File: src/rtl/regfile_dump_reader.sv
// Walks the register file debug port from FIRST_REG to LAST_REG and streams header, {idx, 4 data bytes} per register, XOR checksum.
// Registered outputs; each byte is held until tx_valid && tx_ready, and one dead cycle per register captures data_dbg.
module regfile_dump_reader #(
  parameter int          FIRST_REG   = 0,
  parameter int          LAST_REG    = 31,
  parameter logic [7:0]  HEADER_BYTE = 8'hA5
) (
  input  logic        clk,
  input  logic        rst_n,
  input  logic        start,
  output logic [4:0]  req_dbg,
  input  logic [31:0] data_dbg,
  output logic [7:0]  tx_data,
  output logic        tx_valid,
  input  logic        tx_ready,
  output logic        busy,
  output logic        done
);

  localparam logic [4:0] FIRST_IDX = FIRST_REG[4:0];
  localparam logic [4:0] LAST_IDX  = LAST_REG[4:0];

  localparam logic [3:0] IDLE   = 4'd0;
  localparam logic [3:0] HDR    = 4'd1;
  localparam logic [3:0] LOAD   = 4'd2;
  localparam logic [3:0] S_IDX  = 4'd3;
  localparam logic [3:0] S_D3   = 4'd4;
  localparam logic [3:0] S_D2   = 4'd5;
  localparam logic [3:0] S_D1   = 4'd6;
  localparam logic [3:0] S_D0   = 4'd7;
  localparam logic [3:0] S_CSUM = 4'd8;

  logic [3:0]  state;
  logic [4:0]  idx;
  logic [31:0] word;
  logic [7:0]  csum;
  logic        accept;

  assign accept  = tx_valid && tx_ready;
  assign req_dbg = idx;

  always_ff @(posedge clk or negedge rst_n) begin
    if (!rst_n) begin
      state    <= IDLE;
      idx      <= FIRST_IDX;
      word     <= 32'd0;
      csum     <= 8'd0;
      tx_valid <= 1'b0;
      tx_data  <= 8'd0;
      busy     <= 1'b0;
      done     <= 1'b0;
    end else begin
      done <= 1'b0;
      case (state)
        IDLE: begin
          if (start) begin
            idx      <= FIRST_IDX;
            csum     <= 8'd0;
            busy     <= 1'b1;
            tx_valid <= 1'b1;
            tx_data  <= HEADER_BYTE;
            state    <= HDR;
          end
        end
        HDR: begin
          // Header is deliberately left out of the checksum.
          if (accept) begin
            tx_valid <= 1'b0;
            state    <= LOAD;
          end
        end
        LOAD: begin
          word     <= data_dbg;
          tx_valid <= 1'b1;
          tx_data  <= {3'b000, idx};
          state    <= S_IDX;
        end
        S_IDX: begin
          if (accept) begin
            csum    <= csum ^ tx_data;
            tx_data <= word[31:24];
            state   <= S_D3;
          end
        end
        S_D3: begin
          if (accept) begin
            csum    <= csum ^ tx_data;
            tx_data <= word[23:16];
            state   <= S_D2;
          end
        end
        S_D2: begin
          if (accept) begin
            csum    <= csum ^ tx_data;
            tx_data <= word[15:8];
            state   <= S_D1;
          end
        end
        S_D1: begin
          if (accept) begin
            csum    <= csum ^ tx_data;
            tx_data <= word[7:0];
            state   <= S_D0;
          end
        end
        S_D0: begin
          if (accept) begin
            csum <= csum ^ tx_data;
            if (idx == LAST_IDX) begin
              // Checksum byte must include the data byte accepted this cycle.
              tx_data <= csum ^ tx_data;
              state   <= S_CSUM;
            end else begin
              idx      <= idx + 5'd1;
              tx_valid <= 1'b0;
              state    <= LOAD;
            end
          end
        end
        S_CSUM: begin
          if (accept) begin
            tx_valid <= 1'b0;
            busy     <= 1'b0;
            done     <= 1'b1;
            state    <= IDLE;
          end
        end
        default: begin
          tx_valid <= 1'b0;
          busy     <= 1'b0;
          state    <= IDLE;
        end
      endcase
    end
  end

endmodule

File: config.mk
export PLATFORM = ihp-sg13g2
export DESIGN_NAME = regfile_dump_reader
export DESIGN_NICKNAME = d
export VERILOG_FILES = /design/src/rtl/regfile_dump_reader.sv
export SDC_FILE = /design/constraint.sdc
export NUM_CORES = 1
export LEC_CHECK = 0
export BUFFER_PORTS_ARGS = -buffer_cell sg13g2_buf_4
export CORE_MARGIN = 22
export CORE_UTILIZATION = 40
export DETAILED_ROUTE_END_ITERATION = 7
export GPL_ROUTABILITY_DRIVEN = 0
export HOLD_SLACK_MARGIN = 0.1
export MAX_ROUTING_LAYER = Metal4
export PLACE_DENSITY = 0.59
export SETUP_SLACK_MARGIN = 0.05
export SKIP_CTS_REPAIR_TIMING = 1
export SLEW_MARGIN = 40
export SYNTH_ARGS = -nofsm -noshare
export SYNTH_HDL_FRONTEND = slang
export SYNTH_SLANG_ARGS = --single-unit
File: constraint.sdc
create_clock -name clk -period 1.8 [get_ports clk]
set_input_delay 0.18 -clock clk [delete_from_list [all_inputs] [get_ports clk]]
set_output_delay 0.18 -clock clk [all_outputs]
set_load 0.05 [all_outputs]
==> results of run 1 <==
## cells by family after synthesis
group                     share of synthesized area (%)
and+or+nand+nor                                   14.81
AOI/OAI and AO/OA                                 12.31
muxes                                             15.52
buffers and inverters                             3.427
xor gates and xnor gates                          1.552
DFF                                               52.38
## cells in the final DEF (no fill, tap or decap), types with 7 or more instances in the layout
cell	instances
inv_1	9
mux2_1	48
dfrbpq_1	60
o21ai_1	33
buf_4	52
nor2b_1	7
nor2_1	23
buf_1	32
nand2b_1	16
nand3_1	7
and2_1	11
a22oi_1	12
dlygate4sd3_1	34
a21oi_1	12
buf_8	16
## final timing paths
path                           from  slack (ns)    endpoint
max                        state[1]        0.47  tx_data[4]
min                        tx_ready        0.21        busy
max reg2reg                state[1]        0.47  tx_data[4]
min reg2reg                 csum[4]        0.31     csum[4]
max in group asynchronous     rst_n        0.82        busy
min in group asynchronous     rst_n        0.43    word[16]
## state kept, by name, indices dropped and copies added (netlist names)
register,count
word,32
csum,8
tx_data,8
req_dbg,5
state,4
busy,1
done,1
tx_valid,1
## area by class of cell
cell class                 instances  area, µm²  share of cell area (%)
inverter                           5      27.22                  0.3679
multi-input combinational        212       2480                   33.53
clock inverter                     4      21.77                  0.2943
timing repair buffer             118       1537                   20.78
clock buffer                      17      391.9                   5.298
sequential                        60       2939                   39.74
## per-stage QoR
| step | utilization (%) | setup WS [ns] | hold WS (ns) | total power [mW] | cells |
|---|---|---|---|---|---|
| floorplan | - | 0.5032 | 0.2770 | 1.827 | 293 |
| global placement | 46.46 | 0.5272 | 0.2875 | 1.893 | 361 |
| detailed placement | 46.46 | 0.4893 | 0.3075 | 1.894 | 361 |
| CTS | 49.45 | 0.4696 | 0.02283 | 2.949 | 382 |
| global route | 53.46 | 0.3701 | 0.1987 | 3.054 | 416 |
| finish | 53.46 | 0.4706 | 0.2119 | 2.973 | 416 |
## worst min-delay path: cells and delay by family
kind / cells / cell delay [ns]
buf+inv: 1 / 0.07
simple gates: 2 / 0.19
compound gates: 1 / 0.05
## routing by layer
metal,GRT usage (%),wire (µm),vias up
Metal5,-,0,-
Metal4,0.05216,333,0
Metal3,10.47,5415,50
Metal2,14.07,5795,1171
Metal1,-,-,1350
## power breakdown
part	switching [mW]	total, mW	internal, mW
logic	0.0426	0.128	0.0856
clock network	0.376	1.05	0.675
registers	0.00145	1.79	1.79
==> out/results.ini, run 1 <==
[critical_path]
end_kind = register
worstPathArrival_ns = 1.54
cp_num_buf_inv = 1
critical_path.max_fanout = 8
critPathKind = register to register
cp-start-kind = register
critPathMaxStageDelay_ns = 0.24
cpMaxStageDelayCell = dfrbpq_1
worstPathCellList = buf_1 > nand2_1 > nor2_2 > o21ai_1 > nand2_2 > mux2_1
cp.depth = 6
critPathTopFamily = simple AND/OR/NAND/NOR gates
crit_required_ns = 2.01
r2r_cells = 6

[finish]
postLayoutCellArea_um2 = 7397
syn_to_final_growth_pct = 31.81
antenna_cells = 0
fillers = 751
final_layout_size_suffix_gt1_share_pct = 18.03
nets = 450

[floorplan]
start_util_pct = 40.56
die_y_um = 162.4
io_pins = 52
fp.dieArea_um2 = 26390
fp-row-count = 31
core-area_um2 = 13840
n_tap_cell = 0
die_x_um = 162.4

[detailed_routing]
wl_um = 11540
drtAntennaViolNets = 0
drc = 0
first_pass_iters = 4
wl_per_cell_um = 27.75
routed_via_density = 6.180
drt_iter0_drc = 182
vias = 2571

[global_routing]
grt.total_usage_pct = 8.408
grt_first_pass_wirelength_um = 17440
grt_pass1_vias = 2602
grt-ovfl-total = 0
grt_max_degree = 17
antenna_found_initial = 0

[cts]
htree_num_levels = 4
clk_pin_slew_ns = 0.03
cts_tree = done
clock-root-buffer = buf_4
clk_latency_ns = 0.33
clock_tree.buffer_depth = 2
clock_sinks = 60
cts_made_buffers = 17

[power]
vdd_ir_drop_max_mv = 5.738
power_per_cell_area_nw_per_um2 = 402.0
p_leak_nw = 459.5

[synth]
synth_top_cell_by_area = dfrbpq_1
netlist_instances = 293
synth_area_um2 = 5612
synth_nets = 329
synth_commonest_cells = 60 x dfrbpq_1, 48 x mux2_1, 33 x o21ai_1
synth-seq-cells = 60
synth_ff_type = dfrbpq_1
synth_top_area_share_pct = 52.38
synthTopCellsByArea = dfrbpq_1 52%, mux2_1 16%, o21ai_1 5.3%
syn_avg_cell_area_um2 = 19.15
yosysSeqAreaShare_pct = 52.38
yosysUniqueCellTypes = 31
yosysWarnings = 1
synth.most_common_cell = dfrbpq_1

[sta]
drv_slew = 0
setup_viol = 0
hold_viol_final = 0
finalCritPeriodShare_pct = 73.85
rsz0062_at_grt = no
fin_tns_setup_ns = 0
min_period_ns = 1.329
clock-skew-final_ns = 0.004211
fmax_mhz = 752.2
drv_fanout = 1
worst_pin_slew_ns = 0.2318
slew_headroom_pct = 90.76

[placed_design]
place_hpwl_um = 8964
io_buffers = 51
place_area_um2 = 6428

[worst_hold_path]
hold_depth = 4
hold_path_class = input pin to register

[flow_run]
drv_cap = 0

[status]
violations = max-fanout violations
status = finished with violations

No activity file was read; power rests on OpenSTA's default activity.
==> inputs of run 2 (changes only) <==
--- a/config.mk
+++ b/config.mk
@@ -5,6 +5,7 @@
 export SDC_FILE = /design/constraint.sdc
 export NUM_CORES = 1
 export LEC_CHECK = 0
+export ABC_AREA = 1
 export BUFFER_PORTS_ARGS = -buffer_cell sg13g2_buf_4
 export CORE_MARGIN = 22
 export CORE_UTILIZATION = 40
@@ -12,7 +13,7 @@
 export GPL_ROUTABILITY_DRIVEN = 0
 export HOLD_SLACK_MARGIN = 0.1
 export MAX_ROUTING_LAYER = Metal4
-export PLACE_DENSITY = 0.59
+export PLACE_DENSITY = 0.61
 export SETUP_SLACK_MARGIN = 0.05
 export SKIP_CTS_REPAIR_TIMING = 1
 export SLEW_MARGIN = 40
==> constraint.sdc (replaced) <==
create_clock -name clk -period 1.21 [get_ports clk]
set_input_delay 0.121 -clock clk [delete_from_list [all_inputs] [get_ports clk]]
set_output_delay 0.121 -clock clk [all_outputs]
set_load 0.05 [all_outputs]
==> run 2 against run 1 <==
Largest cell class unchanged. Total power grew to 3.2 times the previous value. Die area up 0.43%. Synthesized cell count up 21%. Clock skew rose by 0.0015 ns. Synthesized area up 0.58%. Sequential share of layout area is 1.8 points lower. Maximum frequency grew 21%. Design area grew 5.2%. Highest routed layer unchanged. Critical path type unchanged. The flow still finishes with violations (max-fanout violations).
==> out/results.ini, run 2 <==
[synth]
synth-seq-cells = 60  ; unchanged
yosysUniqueCellTypes = 23  ; -26%
synth_ff_type = dfrbpq_1
synthTopCellsByArea = dfrbpq_1 52%, nand2_1 9.6%, mux2_1 7.1%
synth_area_um2 = 5645  ; +0.58%
yosysWarnings = 1  ; unchanged
synth_top_cell_by_area = dfrbpq_1
synth_top_area_share_pct = 52.07  ; -0.31 points
yosysSeqAreaShare_pct = 52.07  ; -0.31 points
synth_nets = 390  ; +19%
netlist_instances = 354  ; +21%
synth_commonest_cells = 75 x nand2_1, 60 x dfrbpq_1, 42 x nor2_1
syn_avg_cell_area_um2 = 15.95  ; -17%
synth.most_common_cell = nand2_1

[sta]
drv_slew = 0  ; unchanged
setup_viol = 0  ; unchanged
finalCritPeriodShare_pct = 90.70  ; +17 points
fmax_mhz = 911.2  ; +21%
setup_slack_ns = 0.1126  ; -0.3581 ns
slew_headroom_pct = 90.64  ; -0.11 points
worst_pin_slew_ns = 0.2346  ; +0.002789 ns
clock-skew-final_ns = 0.005705  ; +0.001494 ns
hold_viol_final = 0  ; unchanged
rsz0062_at_grt = yes
min_period_ns = 1.097  ; -0.2319 ns
drv_fanout = 1  ; unchanged

[critical_path]
worstPathCellList = inv_4 > nor2_2 > nand2_1 > nand2_2 > nand2_1 > nand3_1 > buf_1 > nand2_1 > o21ai_1
critical_path.max_fanout = 7  ; -1
reg2reg_from = state[2]
cpMaxStageDelayCell = dfrbpq_2
end_kind = register
cp_common_cell = nand2_1
r2r_cells = 9  ; +3
ff2ff_setup_slack_ns = 0.11  ; -0.36 ns
cp_num_buf_inv = 2  ; +1
regToRegEndpoint = state[2]
worstPathArrival_ns = 1.29  ; -0.25 ns
cp.depth = 9  ; +3
cp-start-kind = register
worstSetupStartpoint = state[2]
crit_required_ns = 1.41  ; -0.60 ns
critPathKind = register to register
critPathMaxStageDelay_ns = 0.22  ; -0.02 ns
critPathTopFamily = simple AND/OR/NAND/NOR gates

[finish]
reg.largest.list = word x32, csum x8, tx_data x8
final_common_cell = nand2_1
final_layout_size_suffix_gt1_share_pct = 23.93  ; +5.9 points
fillers = 752  ; +0.13%
postLayoutCoreUtil_pct = 56.04  ; +2.6 points
regArea_um2 = 2950  ; +0.37%
postLayoutCellArea_um2 = 7786  ; +5.2%
antenna_cells = 0  ; unchanged
syn_to_final_growth_pct = 37.93
largest-register = word
final_cell_mix = 73 x nand2_1, 54 x dfrbpq_1, 53 x buf_4
nets = 538  ; +20%
largest_reg_flops = 32  ; unchanged
multi_input_area_um2 = 2426  ; -2.2%

[detailed_routing]
dr_wl_metal4_um = 220  ; -34%
wl_um = 11400  ; -1.2%
first_pass_iters = 4  ; unchanged
metal2_length_um = 6086  ; +5.0%
vias = 2732  ; +6.3%
dr_wl_metal3_um = 5098  ; -5.9%
routed_via_density = 5.315  ; -14%
drc = 0  ; unchanged
drtAntennaViolNets = 0  ; unchanged
wl_per_cell_um = 22.19  ; -20%
drt_iter0_drc = 90  ; -51%

[flow_run]
drv_cap = 0  ; unchanged

[floorplan]
fp-row-count = 31  ; unchanged
fp.dieArea_um2 = 26500  ; +0.43%
n_tap_cell = 0  ; unchanged
io_pins = 52  ; unchanged
die_y_um = 162.8  ; +0.21%
core-area_um2 = 13890  ; +0.41%
die_x_um = 162.8  ; +0.21%
start_util_pct = 40.63  ; +0.071 points

[worst_hold_path]
hold_path_end = word[31]
hold_path_class = register to register
hold_depth = 2  ; -2
worst_hold_startpoint = word[31]

[placed_design]
io_buffers = 51  ; unchanged
place_area_um2 = 6583  ; +2.4%
place_hpwl_um = 8770  ; -2.2%
place_ws_ns = -0.02470  ; -0.5140 ns

[cts]
clk_latency_ns = 0.33  ; about the same
clk_pin_slew_ns = 0.03  ; about the same
clock_tree.buffer_depth = 2  ; unchanged
clock-root-buffer = buf_4
htree_num_levels = 4  ; unchanged
clock_sinks = 60  ; unchanged
cts_tree = done
cts_made_buffers = 17  ; unchanged

[global_routing]
grt_pass1_vias = 2737  ; +5.2%
grt_first_pass_wirelength_um = 17220  ; -1.3%
grt.total_usage_pct = 8.268  ; -0.14 points
grt_max_degree = 17  ; unchanged
grt-ovfl-total = 0  ; unchanged
antenna_found_initial = 0  ; unchanged

[power]
p_leak_nw = 441.7  ; -3.9%
vdd_ir_drop_max_mv = 11.07  ; +93%
power_per_cell_area_nw_per_um2 = 1203  ; +200%
p_total_mw = 9.367  ; +220%

[status]
violations = max-fanout violations
status = finished with violations

## run 2: how the worst max path moves through the flow
stage | to | slack [ns]
after floorplan | tx_data[1] | 0.05
after global placement | state[2] | -0.02
after detailed placement | state[3] | -0.02
after CTS | state[2] | -0.06
after global routing | tx_data[5] | 0.02
final | state[2] | 0.11
## run 2: power breakdown
part / total [mW] / switching (mW) / internal [mW]
Clock: 1.70 / 0.598 / 1.10
Combinational: 3.40 / 1.84 / 1.56
Sequential: 4.27 / 0.350 / 3.92
## run 2: layout make-up
type / instances / area share, %
clock inverters: 4 / 0.2797
flip-flops and latches: 60 / 37.89
clock buffers: 27 / 5.966
inverters: 33 / 2.494
repair buffers: 136 / 22.21
multi-input cells: 254 / 31.16
## run 2: cells by family (layout without fill, tap and decap cells)
family                    after synthesis  after routing  share of synthesized area [%]
and+or+nand+nor                       187            187                          27.61
AOI/OAI and AO/OA                      36             36                          5.786
DFF                                    60             60                          52.07
xor gates and xnor gates                9              9                          2.314
buffers and inverters                  40            200                          5.143
muxes                                  22             22                          7.072
## run 2: stage by stage
stage,cells,TNS (ns),hold WS (ns)
after floorplan,354,0,0.2180
after global placement,432,-0.03135,0.2863
after detailed placement,432,-0.07947,0.2883
after CTS,463,-0.2389,-0.04623
after global routing,514,0,0.3076
final,514,0,0.2911
## run 2: tightest hold or removal path: stages (launching register included)
cell,delay [ns]
dfrbpq_1,0.17
inv_1,0.04
a21oi_1,0.05
## run 2: per-layer routing
layer / global-route usage [%] / vias to the layer above / share of wire (%)
Metal2: 14.45 / 1210 / 53
Metal1: - / 1489 / -
Metal4: 0 / 0 / 1.9
Metal3: 9.857 / 33 / 45
Metal5: - / - / 0
==> inputs of run 3 (changes only) <==
--- a/config.mk
+++ b/config.mk
@@ -6,7 +6,7 @@
 export NUM_CORES = 1
 export LEC_CHECK = 0
 export ABC_AREA = 1
-export BUFFER_PORTS_ARGS = -buffer_cell sg13g2_buf_4
+export BUFFER_PORTS_ARGS = -buffer_cell sg13g2_buf_2
 export CORE_MARGIN = 22
 export CORE_UTILIZATION = 40
 export DETAILED_ROUTE_END_ITERATION = 7
==> run 3 against run 2 <==
The run still ends with max-fanout violations unresolved. Sequential share of layout area rose by 1.5 points. Clock skew is 0.0015 ns lower. Count of clock-buffer cells in the layout up 1. Flip-flop and latch count unchanged. Maximum frequency barely moved. Final cell count down 0.97%. Worst setup slack got worse by 0.00055 ns. Utilization decreased by 2.2 points. Critical endpoint is now state[0].
==> out/results.ini, run 3 (synthesis gave the netlist of run 2 again) <==
[power]
combinationalPowerShare_pct = 35.8  ; -0.5 points
switching_share_pct = 30.08  ; +0.33 points
power.share.clock_pct = 18.4  ; +0.3 points
p_total_mw = 9.325  ; -0.46%
p_leak_nw = 450.2  ; +1.9%
pwr-share-seq_pct = 45.7  ; about the same
power.switching_mw = 2.805  ; +0.64%
power_per_cell_area_nw_per_um2 = 1246  ; +3.5%
vdd_ir_drop_max_mv = 34.05  ; +210%
p_int_mw = 6.520  ; -0.92%

[sta]
slew_headroom_pct = 90.69  ; about the same
fmax_mhz = 910.8  ; about the same
setup_slack_ns = 0.1120  ; -0.0005470 ns
hold_slack_ns = 0.1218  ; -0.1693 ns
fin_tns_setup_ns = 0  ; unchanged
drv_fanout = 1  ; unchanged
drv_slew = 0  ; unchanged
rsz0062_at_grt = no
worst_pin_slew_ns = 0.2335  ; -0.001099 ns
finalCritPeriodShare_pct = 90.74  ; about the same
setup_viol = 0  ; unchanged
hold_viol_final = 0  ; unchanged
clock-skew-final_ns = 0.004157  ; -0.001548 ns
min_period_ns = 1.098  ; +0.0005470 ns

[finish]
final_layout_size_suffix_gt1_share_pct = 24.36  ; +0.43 points
largest-register = word
postLayoutCoreUtil_pct = 53.87  ; -2.2 points
fillers = 796  ; +5.9%
syn_to_final_growth_pct = 32.59
reg.largest.list = word x32, csum x8, tx_data x8
nets = 532  ; -1.1%
largest_reg_flops = 32  ; unchanged
final_cell_mix = 74 x nand2_1, 58 x buf_2, 54 x dfrbpq_1
instances_no_fill = 509  ; -0.97%
antenna_cells = 0  ; unchanged
final_common_cell = nand2_1
postLayoutCellArea_um2 = 7484  ; -3.9%

[detailed_routing]
vias = 2730  ; -0.073%
first_pass_iters = 4  ; unchanged
dr_wl_metal4_um = 191  ; -13%
routed_via_density = 5.363  ; +0.91%
wl_um = 11750  ; +3.1%
drtAntennaViolNets = 0  ; unchanged
drc = 0  ; unchanged
wl_per_cell_um = 23.09  ; +4.1%
metal2_length_um = 6396  ; +5.1%
dr_wl_metal3_um = 5164  ; +1.3%
drt_iter0_drc = 132  ; +47%

[flow_run]
drv_cap = 0  ; unchanged

[worst_hold_path]
hold_path_class = input pin to register

[critical_path]
cp-start-kind = register
crit_required_ns = 1.40  ; about the same
cpMaxStageDelayCell = dfrbpq_2
critical_path.max_fanout = 7  ; unchanged
end_kind = register
critPathKind = register to register
worstPathCellList = inv_4 > nor2_2 > buf_1 > nand2_1 > nand2_2 > nand2_2 > nand3_1 > buf_8 > nand2_2 > o21ai_1
cp_common_cell = nand2_2
critPathMaxStageDelay_ns = 0.22  ; about the same
worstPathArrival_ns = 1.29  ; about the same

[global_routing]
grt-ovfl-total = 0  ; unchanged
grt_first_pass_wirelength_um = 17430  ; +1.3%
grt_max_degree = 17  ; unchanged
grt.total_usage_pct = 8.257  ; -0.010 points
antenna_found_initial = 0  ; unchanged
grt_pass1_vias = 2798  ; +2.2%

[cts]
clock-root-buffer = buf_4
clk_pin_slew_ns = 0.03  ; about the same
cts_tree = done
clock_sinks = 60  ; unchanged
htree_num_levels = 4  ; unchanged
clk_latency_ns = 0.33  ; about the same
cts_made_buffers = 17  ; unchanged
clock_tree.buffer_depth = 2  ; unchanged

[floorplan]
die_x_um = 162.8  ; unchanged
n_tap_cell = 0  ; unchanged
fp.dieArea_um2 = 26500  ; unchanged
start_util_pct = 40.63  ; unchanged
core-area_um2 = 13890  ; unchanged
io_pins = 52  ; unchanged
die_y_um = 162.8  ; unchanged
fp-row-count = 31  ; unchanged

[placed_design]
io_buffers = 51  ; unchanged
place_area_um2 = 6251  ; -5.0%
dp.cells = 426  ; -1.4%
place_hpwl_um = 8844  ; +0.83%
place_ws_ns = -0.01058  ; +0.01412 ns

[status]
status = finished with violations
violations = max-fanout violations

-- run 3: layer usage --
layer,GRT usage (%),part of all wire (%),vias up
Metal1,-,-,1479
Metal5,-,0,-
Metal4,0.1391,1.6,0
Metal3,9.698,44,33
Metal2,14.48,54,1218
-- run 3: area by class of cell --
type / instances / area (µm²) / share of cell area, %
clock buffers: 28 / 471.7 / 6.303
multi-input cells: 254 / 2426 / 32.41
clock inverters: 4 / 21.77 / 0.2909
flip-flops and latches: 60 / 2950 / 39.42
inverters: 33 / 194.1 / 2.594
repair buffers: 130 / 1421 / 18.98
-- run 3: power by group through the flow --
stage / Clock [mW] / Combinational (mW) / Sequential, mW
2_1_floorplan: 0 / 2.05 / 4.47
3_3_place_gp: 0 / 2.98 / 4.28
3_5_place_dp: 0 / 3.01 / 4.29
4_1_cts: 1.75 / 3.04 / 4.26
5_1_grt: 1.84 / 3.67 / 4.33
6_report: 1.72 / 3.34 / 4.26
-- run 3: critical path, delay by kind of cell (launching register included) --
kind | cells | cell delay [ns]
AO/OA/AOI/OAI | 1 | 0.05
flip-flops | 1 | 0.22
AND/OR/NAND/NOR | 6 | 0.42
buffers and inverters | 3 | 0.25
-- run 3: worst paths after layout --
check | start | end | slack (ns) | cells past startpoint
max | state[2] | state[0] | 0.11 | 10
min | tx_ready | done | 0.12 | 4
max reg2reg | state[2] | state[0] | 0.11 | 10
min reg2reg | word[20] | word[20] | 0.29 | 2
max in group asynchronous | rst_n | word[23] | 0.42 | 4
min in group asynchronous | rst_n | tx_data[4] | 0.39 | 2
